## config.mk

```make
export PLATFORM = ihp-sg13g2
export DESIGN_NAME = clock_set_controller
export DESIGN_NICKNAME = d
export VERILOG_FILES = /design/src/rtl/clock_set_controller.sv
export SDC_FILE = /design/constraint.sdc
export NUM_CORES = 1
export LEC_CHECK = 0
export BUFFER_PORTS_ARGS = -buffer_cell sg13g2_buf_2
export CORE_MARGIN = 17
export CORE_UTILIZATION = 25
export CTS_CLUSTER_SIZE = 6
export DETAILED_ROUTE_END_ITERATION = 10
export HOLD_SLACK_MARGIN = 0.06
export SYNTH_ARGS = -nofsm -noshare
export SYNTH_HDL_FRONTEND = slang
export SYNTH_SLANG_ARGS = --single-unit
```

## constraint.sdc

```tcl
create_clock -name Clk -period 0.9 [get_ports Clk]
set_input_delay 0.09 -clock Clk [delete_from_list [all_inputs] [get_ports Clk]]
set_output_delay 0.09 -clock Clk [all_outputs]
set_load 0.02 [all_outputs]
```

## src/rtl/clock_set_controller.sv

```systemverilog
// Time-set sequencer: decodes Mode/Inc buttons into RUN/SET states and issues counter adjust pulses.
// Optional Inc auto-repeat in SET_HOUR/SET_MIN is enabled by defining SETCTL_AUTOREPEAT_EN.
module clock_set_controller #(
  parameter int unsigned TIMEOUT_S  = 10,
  parameter int unsigned HOLD_TICKS = 2
) (
  input  logic       Clk,
  input  logic       RST,
  input  logic       Tick_1Hz,
  input  logic       Tick_Fast,
  input  logic       Btn_Mode,
  input  logic       Btn_Inc,
  output logic       Run_EN,
  output logic       Inc_Hour,
  output logic       Inc_Min,
  output logic       Clr_Sec,
  output logic [1:0] Field_Sel,
  output logic       Blink
);

  typedef enum logic [1:0] {S_RUN, S_HOUR, S_MIN, S_SEC} state_t;

  if (TIMEOUT_S < 1 || TIMEOUT_S > 255) begin : gen_bad_timeout
    $error("TIMEOUT_S must be in 1..255");
  end
  if (HOLD_TICKS < 1 || HOLD_TICKS > 15) begin : gen_bad_hold
    $error("HOLD_TICKS must be in 1..15");
  end

  localparam logic [7:0] TIMEOUT_MAX = 8'(TIMEOUT_S);

  state_t     state_q, state_d;
  logic [7:0] tcnt_q, tcnt_d;
  logic       btn_mode_q, btn_inc_q, armed_q;
  logic       run_en_q, run_en_d;
  logic       inc_hour_q, inc_hour_d;
  logic       inc_min_q, inc_min_d;
  logic       clr_sec_q, clr_sec_d;
  logic [1:0] field_sel_q, field_sel_d;
  logic       blink_q, blink_d;
  logic       rise_mode, rise_inc, rep, bump;

`ifdef SETCTL_AUTOREPEAT_EN
  localparam logic [3:0] HOLD_MAX = 4'(HOLD_TICKS);
  logic [3:0] hold_q, hold_d;
  logic       adj_state;
`endif

  always_comb begin
    // armed_q masks the first cycle after reset so a button already held produces no edge
    rise_mode = armed_q & Btn_Mode & ~btn_mode_q;
    rise_inc  = armed_q & Btn_Inc & ~btn_inc_q;
    rep       = 1'b0;
`ifdef SETCTL_AUTOREPEAT_EN
    adj_state = (state_q == S_HOUR) || (state_q == S_MIN);
    rep       = ~rise_mode & adj_state & Btn_Inc & Tick_Fast & (hold_q >= HOLD_MAX);
`endif
    bump = ~rise_mode & (state_q != S_RUN) & (rise_inc | rep);

    state_d = state_q;
    tcnt_d  = tcnt_q;
    if (rise_mode) begin
      tcnt_d = '0;
      case (state_q)
        S_RUN:   state_d = S_HOUR;
        S_HOUR:  state_d = S_MIN;
        S_MIN:   state_d = S_SEC;
        default: state_d = S_RUN;
      endcase
    end else if (state_q != S_RUN) begin
      if (bump) begin
        tcnt_d = '0;
      end else if (Tick_1Hz) begin
        tcnt_d = tcnt_q + 8'd1;
      end
      if (tcnt_d >= TIMEOUT_MAX) begin
        state_d = S_RUN;
      end
    end
    if (state_d == S_RUN) begin
      tcnt_d = '0;
    end

    inc_hour_d = bump & (state_q == S_HOUR);
    inc_min_d  = bump & (state_q == S_MIN);
    clr_sec_d  = bump & (state_q == S_SEC);
    run_en_d   = (state_d == S_RUN);

    case (state_d)
      S_HOUR:  field_sel_d = 2'b11;
      S_MIN:   field_sel_d = 2'b10;
      S_SEC:   field_sel_d = 2'b01;
      default: field_sel_d = 2'b00;
    endcase

    // Blank phase restarts on any change so the new value is visible immediately
    if (state_d == S_RUN || state_d != state_q || bump) begin
      blink_d = 1'b0;
    end else if (Tick_Fast) begin
      blink_d = ~blink_q;
    end else begin
      blink_d = blink_q;
    end

`ifdef SETCTL_AUTOREPEAT_EN
    hold_d = '0;
    if (Btn_Inc && state_d == state_q) begin
      hold_d = hold_q;
      if (adj_state && Tick_Fast && hold_q < HOLD_MAX) begin
        hold_d = hold_q + 4'd1;
      end
    end
`endif
  end

  always_ff @(posedge Clk or posedge RST) begin
    if (RST) begin
      state_q     <= S_RUN;
      tcnt_q      <= '0;
      btn_mode_q  <= 1'b0;
      btn_inc_q   <= 1'b0;
      armed_q     <= 1'b0;
      run_en_q    <= 1'b1;
      inc_hour_q  <= 1'b0;
      inc_min_q   <= 1'b0;
      clr_sec_q   <= 1'b0;
      field_sel_q <= 2'b00;
      blink_q     <= 1'b0;
`ifdef SETCTL_AUTOREPEAT_EN
      hold_q      <= '0;
`endif
    end else begin
      state_q     <= state_d;
      tcnt_q      <= tcnt_d;
      btn_mode_q  <= Btn_Mode;
      btn_inc_q   <= Btn_Inc;
      armed_q     <= 1'b1;
      run_en_q    <= run_en_d;
      inc_hour_q  <= inc_hour_d;
      inc_min_q   <= inc_min_d;
      clr_sec_q   <= clr_sec_d;
      field_sel_q <= field_sel_d;
      blink_q     <= blink_d;
`ifdef SETCTL_AUTOREPEAT_EN
      hold_q      <= hold_d;
`endif
    end
  end

  assign Run_EN    = run_en_q;
  assign Inc_Hour  = inc_hour_q;
  assign Inc_Min   = inc_min_q;
  assign Clr_Sec   = clr_sec_q;
  assign Field_Sel = field_sel_q;
  assign Blink     = blink_q;

endmodule

```

==> flow_summary.json, run 1 <==
{
  "cts_root_buffer": "buf_4",
  "vias": 519,
  "ys_warn_count": 1,
  "setup_violations": 0,
  "endpoint": "tcnt_q[1]$_DFF_PP0_",
  "cts_made_buffers": 5,
  "finClkSkew_ns": 0.00267,
  "gr-total-overflow": 0,
  "cts_sinks": 15,
  "slew_violations": 0,
  "cp-end-kind": "register",
  "relSlewSlack_pct": 90.6,
  "synthToLayoutAreaGrowth_pct": 20.7,
  "die-height_um": 105,
  "wirelength_mm": 1.85,
  "dieWidth_um": 105,
  "dp_slack_ns": 0.112,
  "ys_seq_area_share_pct": 59.0,
  "mostFrequentLayoutCells": "15 x dfrbpq_1, 12 x buf_2, 8 x nor2_1",
  "diodes": 0,
  "drv_fanout": 0,
  "drtPass1Iterations": 3,
  "synth.avg_cell_area_um2": 18.1,
  "crit_path_max_incr_delay_ns": 0.21,
  "finalHoldViolations": 0,
  "vias_per_cell": 5.64,
  "clock_path_buffers": 2,
  "crit_path_start": "tcnt_q[1]$_DFF_PP0_",
  "synth_nets": 75,
  "powerDensity_mw_per_mm2": 1220,
  "leakagePower_nw": 210,
  "portBuffers": 12,
  "r2r-start": "tcnt_q[1]$_DFF_PP0_",
  "die_area_mm2": 0.0109,
  "placed_cell_area_mm2": 0.00139,
  "ir_drop_uv": 12000,
  "rsz0062_at_grt": "false",
  "final_util_pct": 31.5,
  "status": "finished, final reports clean",
  "hpwl_mm": 1.39,
  "path_class": "reg2reg",
  "grt_first_pass_wirelength_mm": 3.20,
  "initial_core_util_pct": 26.1,
  "coreArea_mm2": 0.00477,
  "final_common_cell": "dfrbpq_1",
  "finalCritPeriodShare_pct": 90.6,
  "worstPathArrival_ns": 0.87,
  "fin_crit_ns": 0.815,
  "grt_pass1_vias": 563,
  "r2r_setup_slack_ns": 0.08,
  "worstPathCellList": "nor2_2, a21o_1, nand3_1, nor2_1",
  "fin_nets": 99,
  "r2r_cells": 4,
  "drc_errors": 0,
  "cp_max_fo": 4,
  "synth.cell_area_mm2": 0.00125,
  "required_ns": 0.96,
  "slowest_stage": "dfrbpq_1",
  "timing.max_cap.violations": 0,
  "timing.final.ws_setup_ns": 0.0849,
  "grt_use_total_pct": 2.86,
  "grt_max_degree": 9,
  "clock_latency_ns": 0.18,
  "gp_congestion": 0.477,
  "tap_cells": 0,
  "setup_tns_ns": 0,
  "cts_tree": "done",
  "drtIter0Drc": 27,
  "synth_cell_type_count": 25,
  "critPathLaunchType": "register",
  "r2r-end": "tcnt_q[1]$_DFF_PP0_",
  "wl_per_cell_um": 20.1,
  "ant_nets": 0,
  "power.total_mw": 1.84,
  "num_rows": 18,
  "syn_inst": 69,
  "ys_ff_latch": 15,
  "path_clk_slew_ns": 0.04,
  "drive_above_1_share_pct": 22.8,
  "final_area_mm2": 0.00150,
  "grt_antenna_before_repair": 0,
  "worst_pin_slew_ns": 0.236,
  "htreeDepth": 2,
  "hold_class": "in2reg",
  "fmax_mhz": 1230,
  "io_pins": 13
}
==> cell families after synthesis <==
group | count (synthesis) | share of synthesized area, %
AO/OA/AOI/OAI | 12 | 9.46
XOR/XNOR | 4 | 4.66
flip-flops | 15 | 59.0
other | 1 | 0.582
AND/OR/NAND/NOR | 32 | 23.0
buffers and inverters | 4 | 1.89
multiplexers | 1 | 1.46
==> cells in the mapped netlist (all sizes together) <==
master  instances  area, um2
dfrbpq         15        735
nor2            9       68.9
a21oi           6       54.4
nand2           5       36.3
nand2b          4       41.7
nand3           4       36.3
inv             3       16.3
nor2b           3       30.8
o21ai           3       27.2
xnor2           3       43.5
a21o            2       25.4
or2             2       18.1
a22oi           1       10.8
and2            1       9.07
and3            1       12.7
buf             1       7.26
mux2            1       18.1
nand3b          1       12.7
nand4           1       10.9
nor3            1       9.07
tiehi           1       7.26
xor2            1       14.5
==> stage by stage <==
| step | hold WS [ns] | cells |
|---|---|---|
| final | 0.0972 | 92 |
| after global routing | 0.114 | 92 |
| after CTS | 0.0863 | 92 |
| after detailed placement | 0.191 | 84 |
| after global placement | 0.188 | 84 |
| after floorplan | 0.122 | 69 |
==> worst min-delay path by stage <==
stage	start	to	slack [ns]	depth (start not counted)
global route	Tick_Fast	Blink$_DFFE_PP0P_	0.11	3
floorplan	Btn_Inc	btn_inc_q$_DFF_PP0_	0.12	0
CTS	Tick_Fast	Blink$_DFFE_PP0P_	0.09	3
finish	Tick_Fast	Blink$_DFFE_PP0P_	0.1	3
detailed placement	Btn_Inc	btn_inc_q$_DFF_PP0_	0.19	1
global placement	Btn_Inc	btn_inc_q$_DFF_PP0_	0.19	1
==> critical path, delay by kind of cell (launching register included) <==
family / cells / cell delay, ns
AO/OA/AOI/OAI: 1 / 0.16
AND/OR/NAND/NOR: 3 / 0.32
flip-flops: 1 / 0.21
==> power by group <==
part | switching [mW] | total [mW] | internal [mW]
logic | 0.179 | 0.342 | 0.163
registers | 0.0663 | 1.14 | 1.07
clock network | 0.156 | 0.363 | 0.206
total | 0.401 | 1.84 | 1.44
==> sequential cells by signal (all words and copies together) (netlist names) <==
name,cells
tcnt_q,4
state_q,2
Blink,1
Clr_Sec,1
Field_Sel,1
Inc_Hour,1
Inc_Min,1
Run_EN,1
armed_q,1
btn_inc_q,1
btn_mode_q,1
==> area by class of cell <==
type | instances | area, um2
Fill cell | 324 | 3260
Clock buffer | 5 | 72.6
Multi-Input combinational cell | 49 | 481
Tie cell | 1 | 7.26
Inverter | 3 | 16.3
Clock inverter | 1 | 5.44
Sequential cell | 15 | 735
Timing Repair Buffer | 18 | 187
==> repair_timing <==
| action | 4_1_cts | 5_1_grt |
|---|---|---|
| setup buffers | 0 | 0 |
| hold buffers | 2 | 0 |
| hold endpoints to repair | 2 | 0 |
| gates resized for setup | 0 | 0 |
==> per-layer routing <==
metal,global-route usage (%),wire length [um],vias up
Metal1,-,-,284
Metal2,6.07,923,235
Metal3,5.40,926,0
Metal4,0,0,0
Metal5,0,0,-
Power figures use the tool's default switching activity.
==> run 2, diff against run 1 <==
--- a/config.mk
+++ b/config.mk
@@ -8,6 +8,7 @@
 export BUFFER_PORTS_ARGS = -buffer_cell sg13g2_buf_2
 export CORE_MARGIN = 17
 export CORE_UTILIZATION = 25
+export CTS_BUF_LIST = sg13g2_buf_8 sg13g2_buf_16
 export CTS_CLUSTER_SIZE = 6
 export DETAILED_ROUTE_END_ITERATION = 10
 export HOLD_SLACK_MARGIN = 0.06
==> flow_summary.json, run 2 (same netlist as run 1, synthesis figures left out) <==
{
  "rsz0062_at_grt": "false",
  "fin_crit_ns": 0.812,
  "finClkSkew_ns": 0.00140,
  "drc_errors": 0,
  "grt_max_degree": 9,
  "largest_reg_flops": 4,
  "netSwitchingPower_mw": 0.432,
  "relSlewSlack_pct": 90.5,
  "drv_fanout": 0,
  "comb_power_share_pct": 16.4,
  "cts_sinks": 15,
  "drtPass1Iterations": 2,
  "vias": 528,
  "num_rows": 18,
  "htreeDepth": 2,
  "hold_class": "in2reg",
  "grt_first_pass_wirelength_mm": 3.22,
  "powerDensity_mw_per_mm2": 1340,
  "worstPathArrival_ns": 0.82,
  "synthToLayoutAreaGrowth_pct": 24.3,
  "grt_pass1_vias": 560,
  "grt_antenna_before_repair": 0,
  "fmax_mhz": 1230,
  "cts_tree": "done",
  "reg_top3": "tcnt_q: 4 flops, state_q: 2 flops",
  "placed_cell_area_mm2": 0.00139,
  "crit_path_start": "tcnt_q[1]$_DFF_PP0_",
  "coreArea_mm2": 0.00477,
  "portBuffers": 12,
  "initial_core_util_pct": 26.1,
  "cp-end-kind": "register",
  "power.total_mw": 2.08,
  "r2r-start": "tcnt_q[1]$_DFF_PP0_",
  "multi_input_area_um2": 481,
  "fin_nets": 99,
  "hp-start": "Tick_Fast",
  "finalCritPeriodShare_pct": 90.2,
  "final_area_mm2": 0.00155,
  "clock_latency_ns": 0.14,
  "ir_drop_uv": 12000,
  "finalHoldViolations": 0,
  "required_ns": 0.91,
  "gr-total-overflow": 0,
  "cts_root_buffer": "buf_8",
  "mostFrequentLayoutCells": "15 x dfrbpq_1, 12 x buf_2, 8 x nor2_1",
  "tap_cells": 0,
  "gp_congestion": 0.477,
  "cp_max_fo": 4,
  "wirelength_mm": 1.84,
  "timing.max_cap.violations": 0,
  "drive_above_1_share_pct": 22.8,
  "die-height_um": 105,
  "diodes": 0,
  "status": "finished, final reports clean",
  "sw_frac_of_total_pct": 20.8,
  "io_pins": 13,
  "leakagePower_nw": 209,
  "worst_pin_slew_ns": 0.238,
  "setup_tns_ns": 0,
  "dieWidth_um": 105,
  "grt_use_total_pct": 2.90,
  "cts_made_buffers": 5,
  "setup_violations": 0,
  "drtIter0Drc": 24,
  "hpwl_mm": 1.39,
  "ant_nets": 0,
  "wl_per_cell_um": 19.9,
  "clock_path_buffers": 2,
  "critPathLaunchType": "register",
  "largest-register": "tcnt_q",
  "pwr-share-clk_pct": 28.8,
  "die_area_mm2": 0.0109,
  "internal_power_mw": 1.65,
  "fillers": 318,
  "final_common_cell": "dfrbpq_1",
  "slew_violations": 0,
  "p_seq_share_pct": 54.8,
  "seqCellArea_um2": 735,
  "path_clk_slew_ns": 0.02,
  "vias_per_cell": 5.74,
  "path_class": "reg2reg"
}
[run 2: metrics by stage]
| step | hold slack, ns | cells | util [%] | setup WS (ns) |
|---|---|---|---|---|
| after CTS | 0.0610 | 91 | 32.2 | 0.102 |
| after global routing | 0.167 | 92 | 32.5 | 0.0156 |
| after global placement | 0.188 | 84 | 29.2 | 0.146 |
| final | 0.144 | 92 | 32.5 | 0.0884 |
| after detailed placement | 0.191 | 84 | 29.2 | 0.112 |
| after floorplan | 0.122 | 69 | - | 0.171 |
[run 2: timing repair]
item / in CTS / in global routing
gates resized for setup: 0 / 0
hold endpoints to repair: 1 / 1
setup buffers: 0 / 0
hold buffers: 1 / 1
[run 2: path summary, 6_finish.rpt]
kind | endpoint | cells after the start | slack (ns)
setup / recovery | tcnt_q[1]$_DFF_PP0_ | 4 | 0.09
hold / removal | Blink$_DFFE_PP0P_ | 3 | 0.14
setup reg to reg | tcnt_q[1]$_DFF_PP0_ | 4 | 0.09
hold reg to reg | tcnt_q[2]$_DFF_PP0_ | 1 | 0.28
max in group asynchronous | Inc_Min$_DFF_PP0_ | 3 | 0.43
min in group asynchronous | Blink$_DFFE_PP0P_ | 2 | 0.36
[run 2: final cells by class]
| cell class | instances | share of cell area (%) |
|---|---|---|
| clock buffers | 5 | 7.61 |
| inverters | 3 | 1.05 |
| multi-input cells | 49 | 31.0 |
| tie cells | 1 | 0.468 |
| clock inverters | 1 | 0.351 |
| repair buffers | 18 | 12.1 |
| flip-flops and latches | 15 | 47.4 |
[run 2: metal layers]
| layer | GRT usage (%) | wire length (um) |
|---|---|---|
| Metal5 | 0 | 0 |
| Metal4 | 0 | 19 |
| Metal3 | 5.07 | 898 |
| Metal2 | 6.70 | 917 |
[run 2: power groups by stage]
stage,sequential [mW],combinational (mW),clock [mW]
after floorplan,1.16,0.205,0
after global placement,1.14,0.328,0
after detailed placement,1.14,0.335,0
after CTS,1.14,0.339,0.616
after global routing,1.15,0.385,0.647
final,1.14,0.341,0.599
[run 2: worst max-delay path, cell delays in order (launching register included)]
cell      delay (ns)
dfrbpq_1        0.21
nor2_2          0.08
a21o_1          0.16
nand3_1         0.14
nor2_1          0.10
==> run 3, diff against run 2 <==
==> constraint.sdc (replaced) <==
create_clock -name Clk -period 0.9 [get_ports Clk]
set_input_delay 0.045 -clock Clk [delete_from_list [all_inputs] [get_ports Clk]]
set_output_delay 0.045 -clock Clk [all_outputs]
set_load 0.02 [all_outputs]
==> flow_summary.json, run 3 (same netlist as run 1, synthesis figures left out) <==
{
  "status": "finished, final reports clean",
  "tap_cells": 0,
  "wl_per_cell_um": 20.6,
  "final_util_pct": 32.5,
  "fin_nets": 98,
  "fin_crit_ns": 0.816,
  "path_clk_slew_ns": 0.02,
  "ant_nets": 0,
  "die-height_um": 105,
  "drc_errors": 0,
  "cts_sinks": 15,
  "portBuffers": 12,
  "initial_core_util_pct": 26.1,
  "powerDensity_mw_per_mm2": 1330,
  "worst_pin_slew_ns": 0.234,
  "r2r_setup_slack_ns": 0.08,
  "dieWidth_um": 105,
  "slew_violations": 0,
  "gr-total-overflow": 0,
  "critPathLaunchType": "register",
  "die_area_mm2": 0.0109,
  "finalCritPeriodShare_pct": 90.7,
  "required_ns": 0.92,
  "largest_reg_flops": 4,
  "endpoint": "state_q[0]$_DFF_PP0_",
  "leakagePower_nw": 206,
  "gp_congestion": 0.470,
  "hpwl_mm": 1.41,
  "grt_pass1_vias": 555,
  "timing.max_cap.violations": 0,
  "worstPathArrival_ns": 0.84,
  "finClkSkew_ns": 0.00144,
  "hold_ws_ns": 0.0979,
  "clock_path_buffers": 2,
  "fillers": 325,
  "relSlewSlack_pct": 90.7,
  "mostFrequentLayoutCells": "15 x dfrbpq_1, 12 x buf_2, 8 x nor2_1",
  "wirelength_mm": 1.87,
  "setup_tns_ns": 0,
  "num_rows": 18,
  "vias": 512,
  "synthToLayoutAreaGrowth_pct": 24.5,
  "htreeDepth": 2,
  "io_pins": 13,
  "vias_per_cell": 5.63,
  "path_depth": 3,
  "drtPass1Iterations": 4,
  "grt_max_degree": 9,
  "ir_drop_uv": 7190,
  "crit_path_start": "armed_q$_DFF_PP0_",
  "cts_root_buffer": "buf_8",
  "cp-end-kind": "register",
  "grt_antenna_before_repair": 0,
  "setup_violations": 0,
  "cp_num_buf_inv": 0,
  "hold_class": "in2reg",
  "slowest_stage": "dfrbpq_1",
  "drtIter0Drc": 28,
  "drive_above_1_share_pct": 25.3,
  "final_common_cell": "dfrbpq_1",
  "cts_made_buffers": 5,
  "largest-register": "tcnt_q",
  "r2r-start": "armed_q$_DFF_PP0_",
  "crit_path_max_incr_delay_ns": 0.23,
  "path_class": "reg2reg",
  "r2r-end": "state_q[0]$_DFF_PP0_",
  "worstPathCellList": "nand3b_1, and3_1, a21o_1",
  "coreArea_mm2": 0.00477,
  "fmax_mhz": 1220,
  "cts_tree": "done",
  "r2r_cells": 3,
  "drv_fanout": 0,
  "grt_first_pass_wirelength_mm": 3.11,
  "cp_max_fo": 6,
  "worst_path_dominant_cell_family": "simple AND/OR/NAND/NOR gates",
  "clock_latency_ns": 0.14,
  "finalHoldViolations": 0,
  "diodes": 0,
  "reg_top3": "tcnt_q: 4 flops, state_q: 2 flops",
  "grt_use_total_pct": 2.72,
  "rsz0062_at_grt": "false"
}
## run 3: repair_timing
action / CTS / global route
setup endpoints to repair: 0 / 3
setup buffers: 0 / 1
hold buffers: 2 / 0
gates resized for setup: 0 / 1
hold endpoints to repair: 2 / 0
## run 3: cell type report
| cell class | instances | area (um2) | area share (%) |
|---|---|---|---|
| Timing Repair Buffer | 17 | 187 | 12.0 |
| Inverter | 3 | 16.3 | 1.05 |
| Clock buffer | 5 | 118 | 7.60 |
| Sequential cell | 15 | 735 | 47.4 |
| Clock inverter | 1 | 5.44 | 0.351 |
| Tie cell | 1 | 7.26 | 0.468 |
| Multi-Input combinational cell | 49 | 483 | 31.1 |
## run 3: per-layer routing
metal   global-route usage, %  vias up  wire length, um  part of all wire (%)
Metal5                      0        -                0                     0
Metal4                      0        0               13                  0.69
Metal3                   4.76        6              905                    48
Metal2                   6.29      224              951                    51
Metal1                      -      282                -                     -
## run 3: how the worst min path moves through the flow
stage	startpoint	cells after the start	end
finish	Tick_Fast	3	Blink$_DFFE_PP0P_
global route	Tick_Fast	3	Blink$_DFFE_PP0P_
CTS	Tick_Fast	3	Blink$_DFFE_PP0P_
detailed placement	Btn_Inc	1	btn_inc_q$_DFF_PP0_
global placement	Btn_Inc	1	btn_inc_q$_DFF_PP0_
floorplan	Btn_Inc	0	btn_inc_q$_DFF_PP0_
## run 3: worst register-to-register path, stage by stage, from the launching register on
cell and delay, ns:
dfrbpq_1 0.23, nand3b_1 0.22, and3_1 0.15, a21o_1 0.10
## run 3: power breakdown
group | internal (mW) | switching [mW]
combinational | 0.163 | 0.170
clock | 0.411 | 0.179
sequential | 1.07 | 0.0661
## run 3: through the flow
stage / total power [mW] / std cells / instance area (um2) / setup slack (ns)
after global placement: 1.47 / 82 / 1380 / 0.105
after CTS: 2.08 / 90 / 1530 / 0.0626
after detailed placement: 1.48 / 82 / 1380 / 0.0700
final: 2.06 / 91 / 1550 / 0.0836
after floorplan: 1.37 / 69 / 1250 / 0.171
after global routing: 2.16 / 91 / 1550 / 0.0230
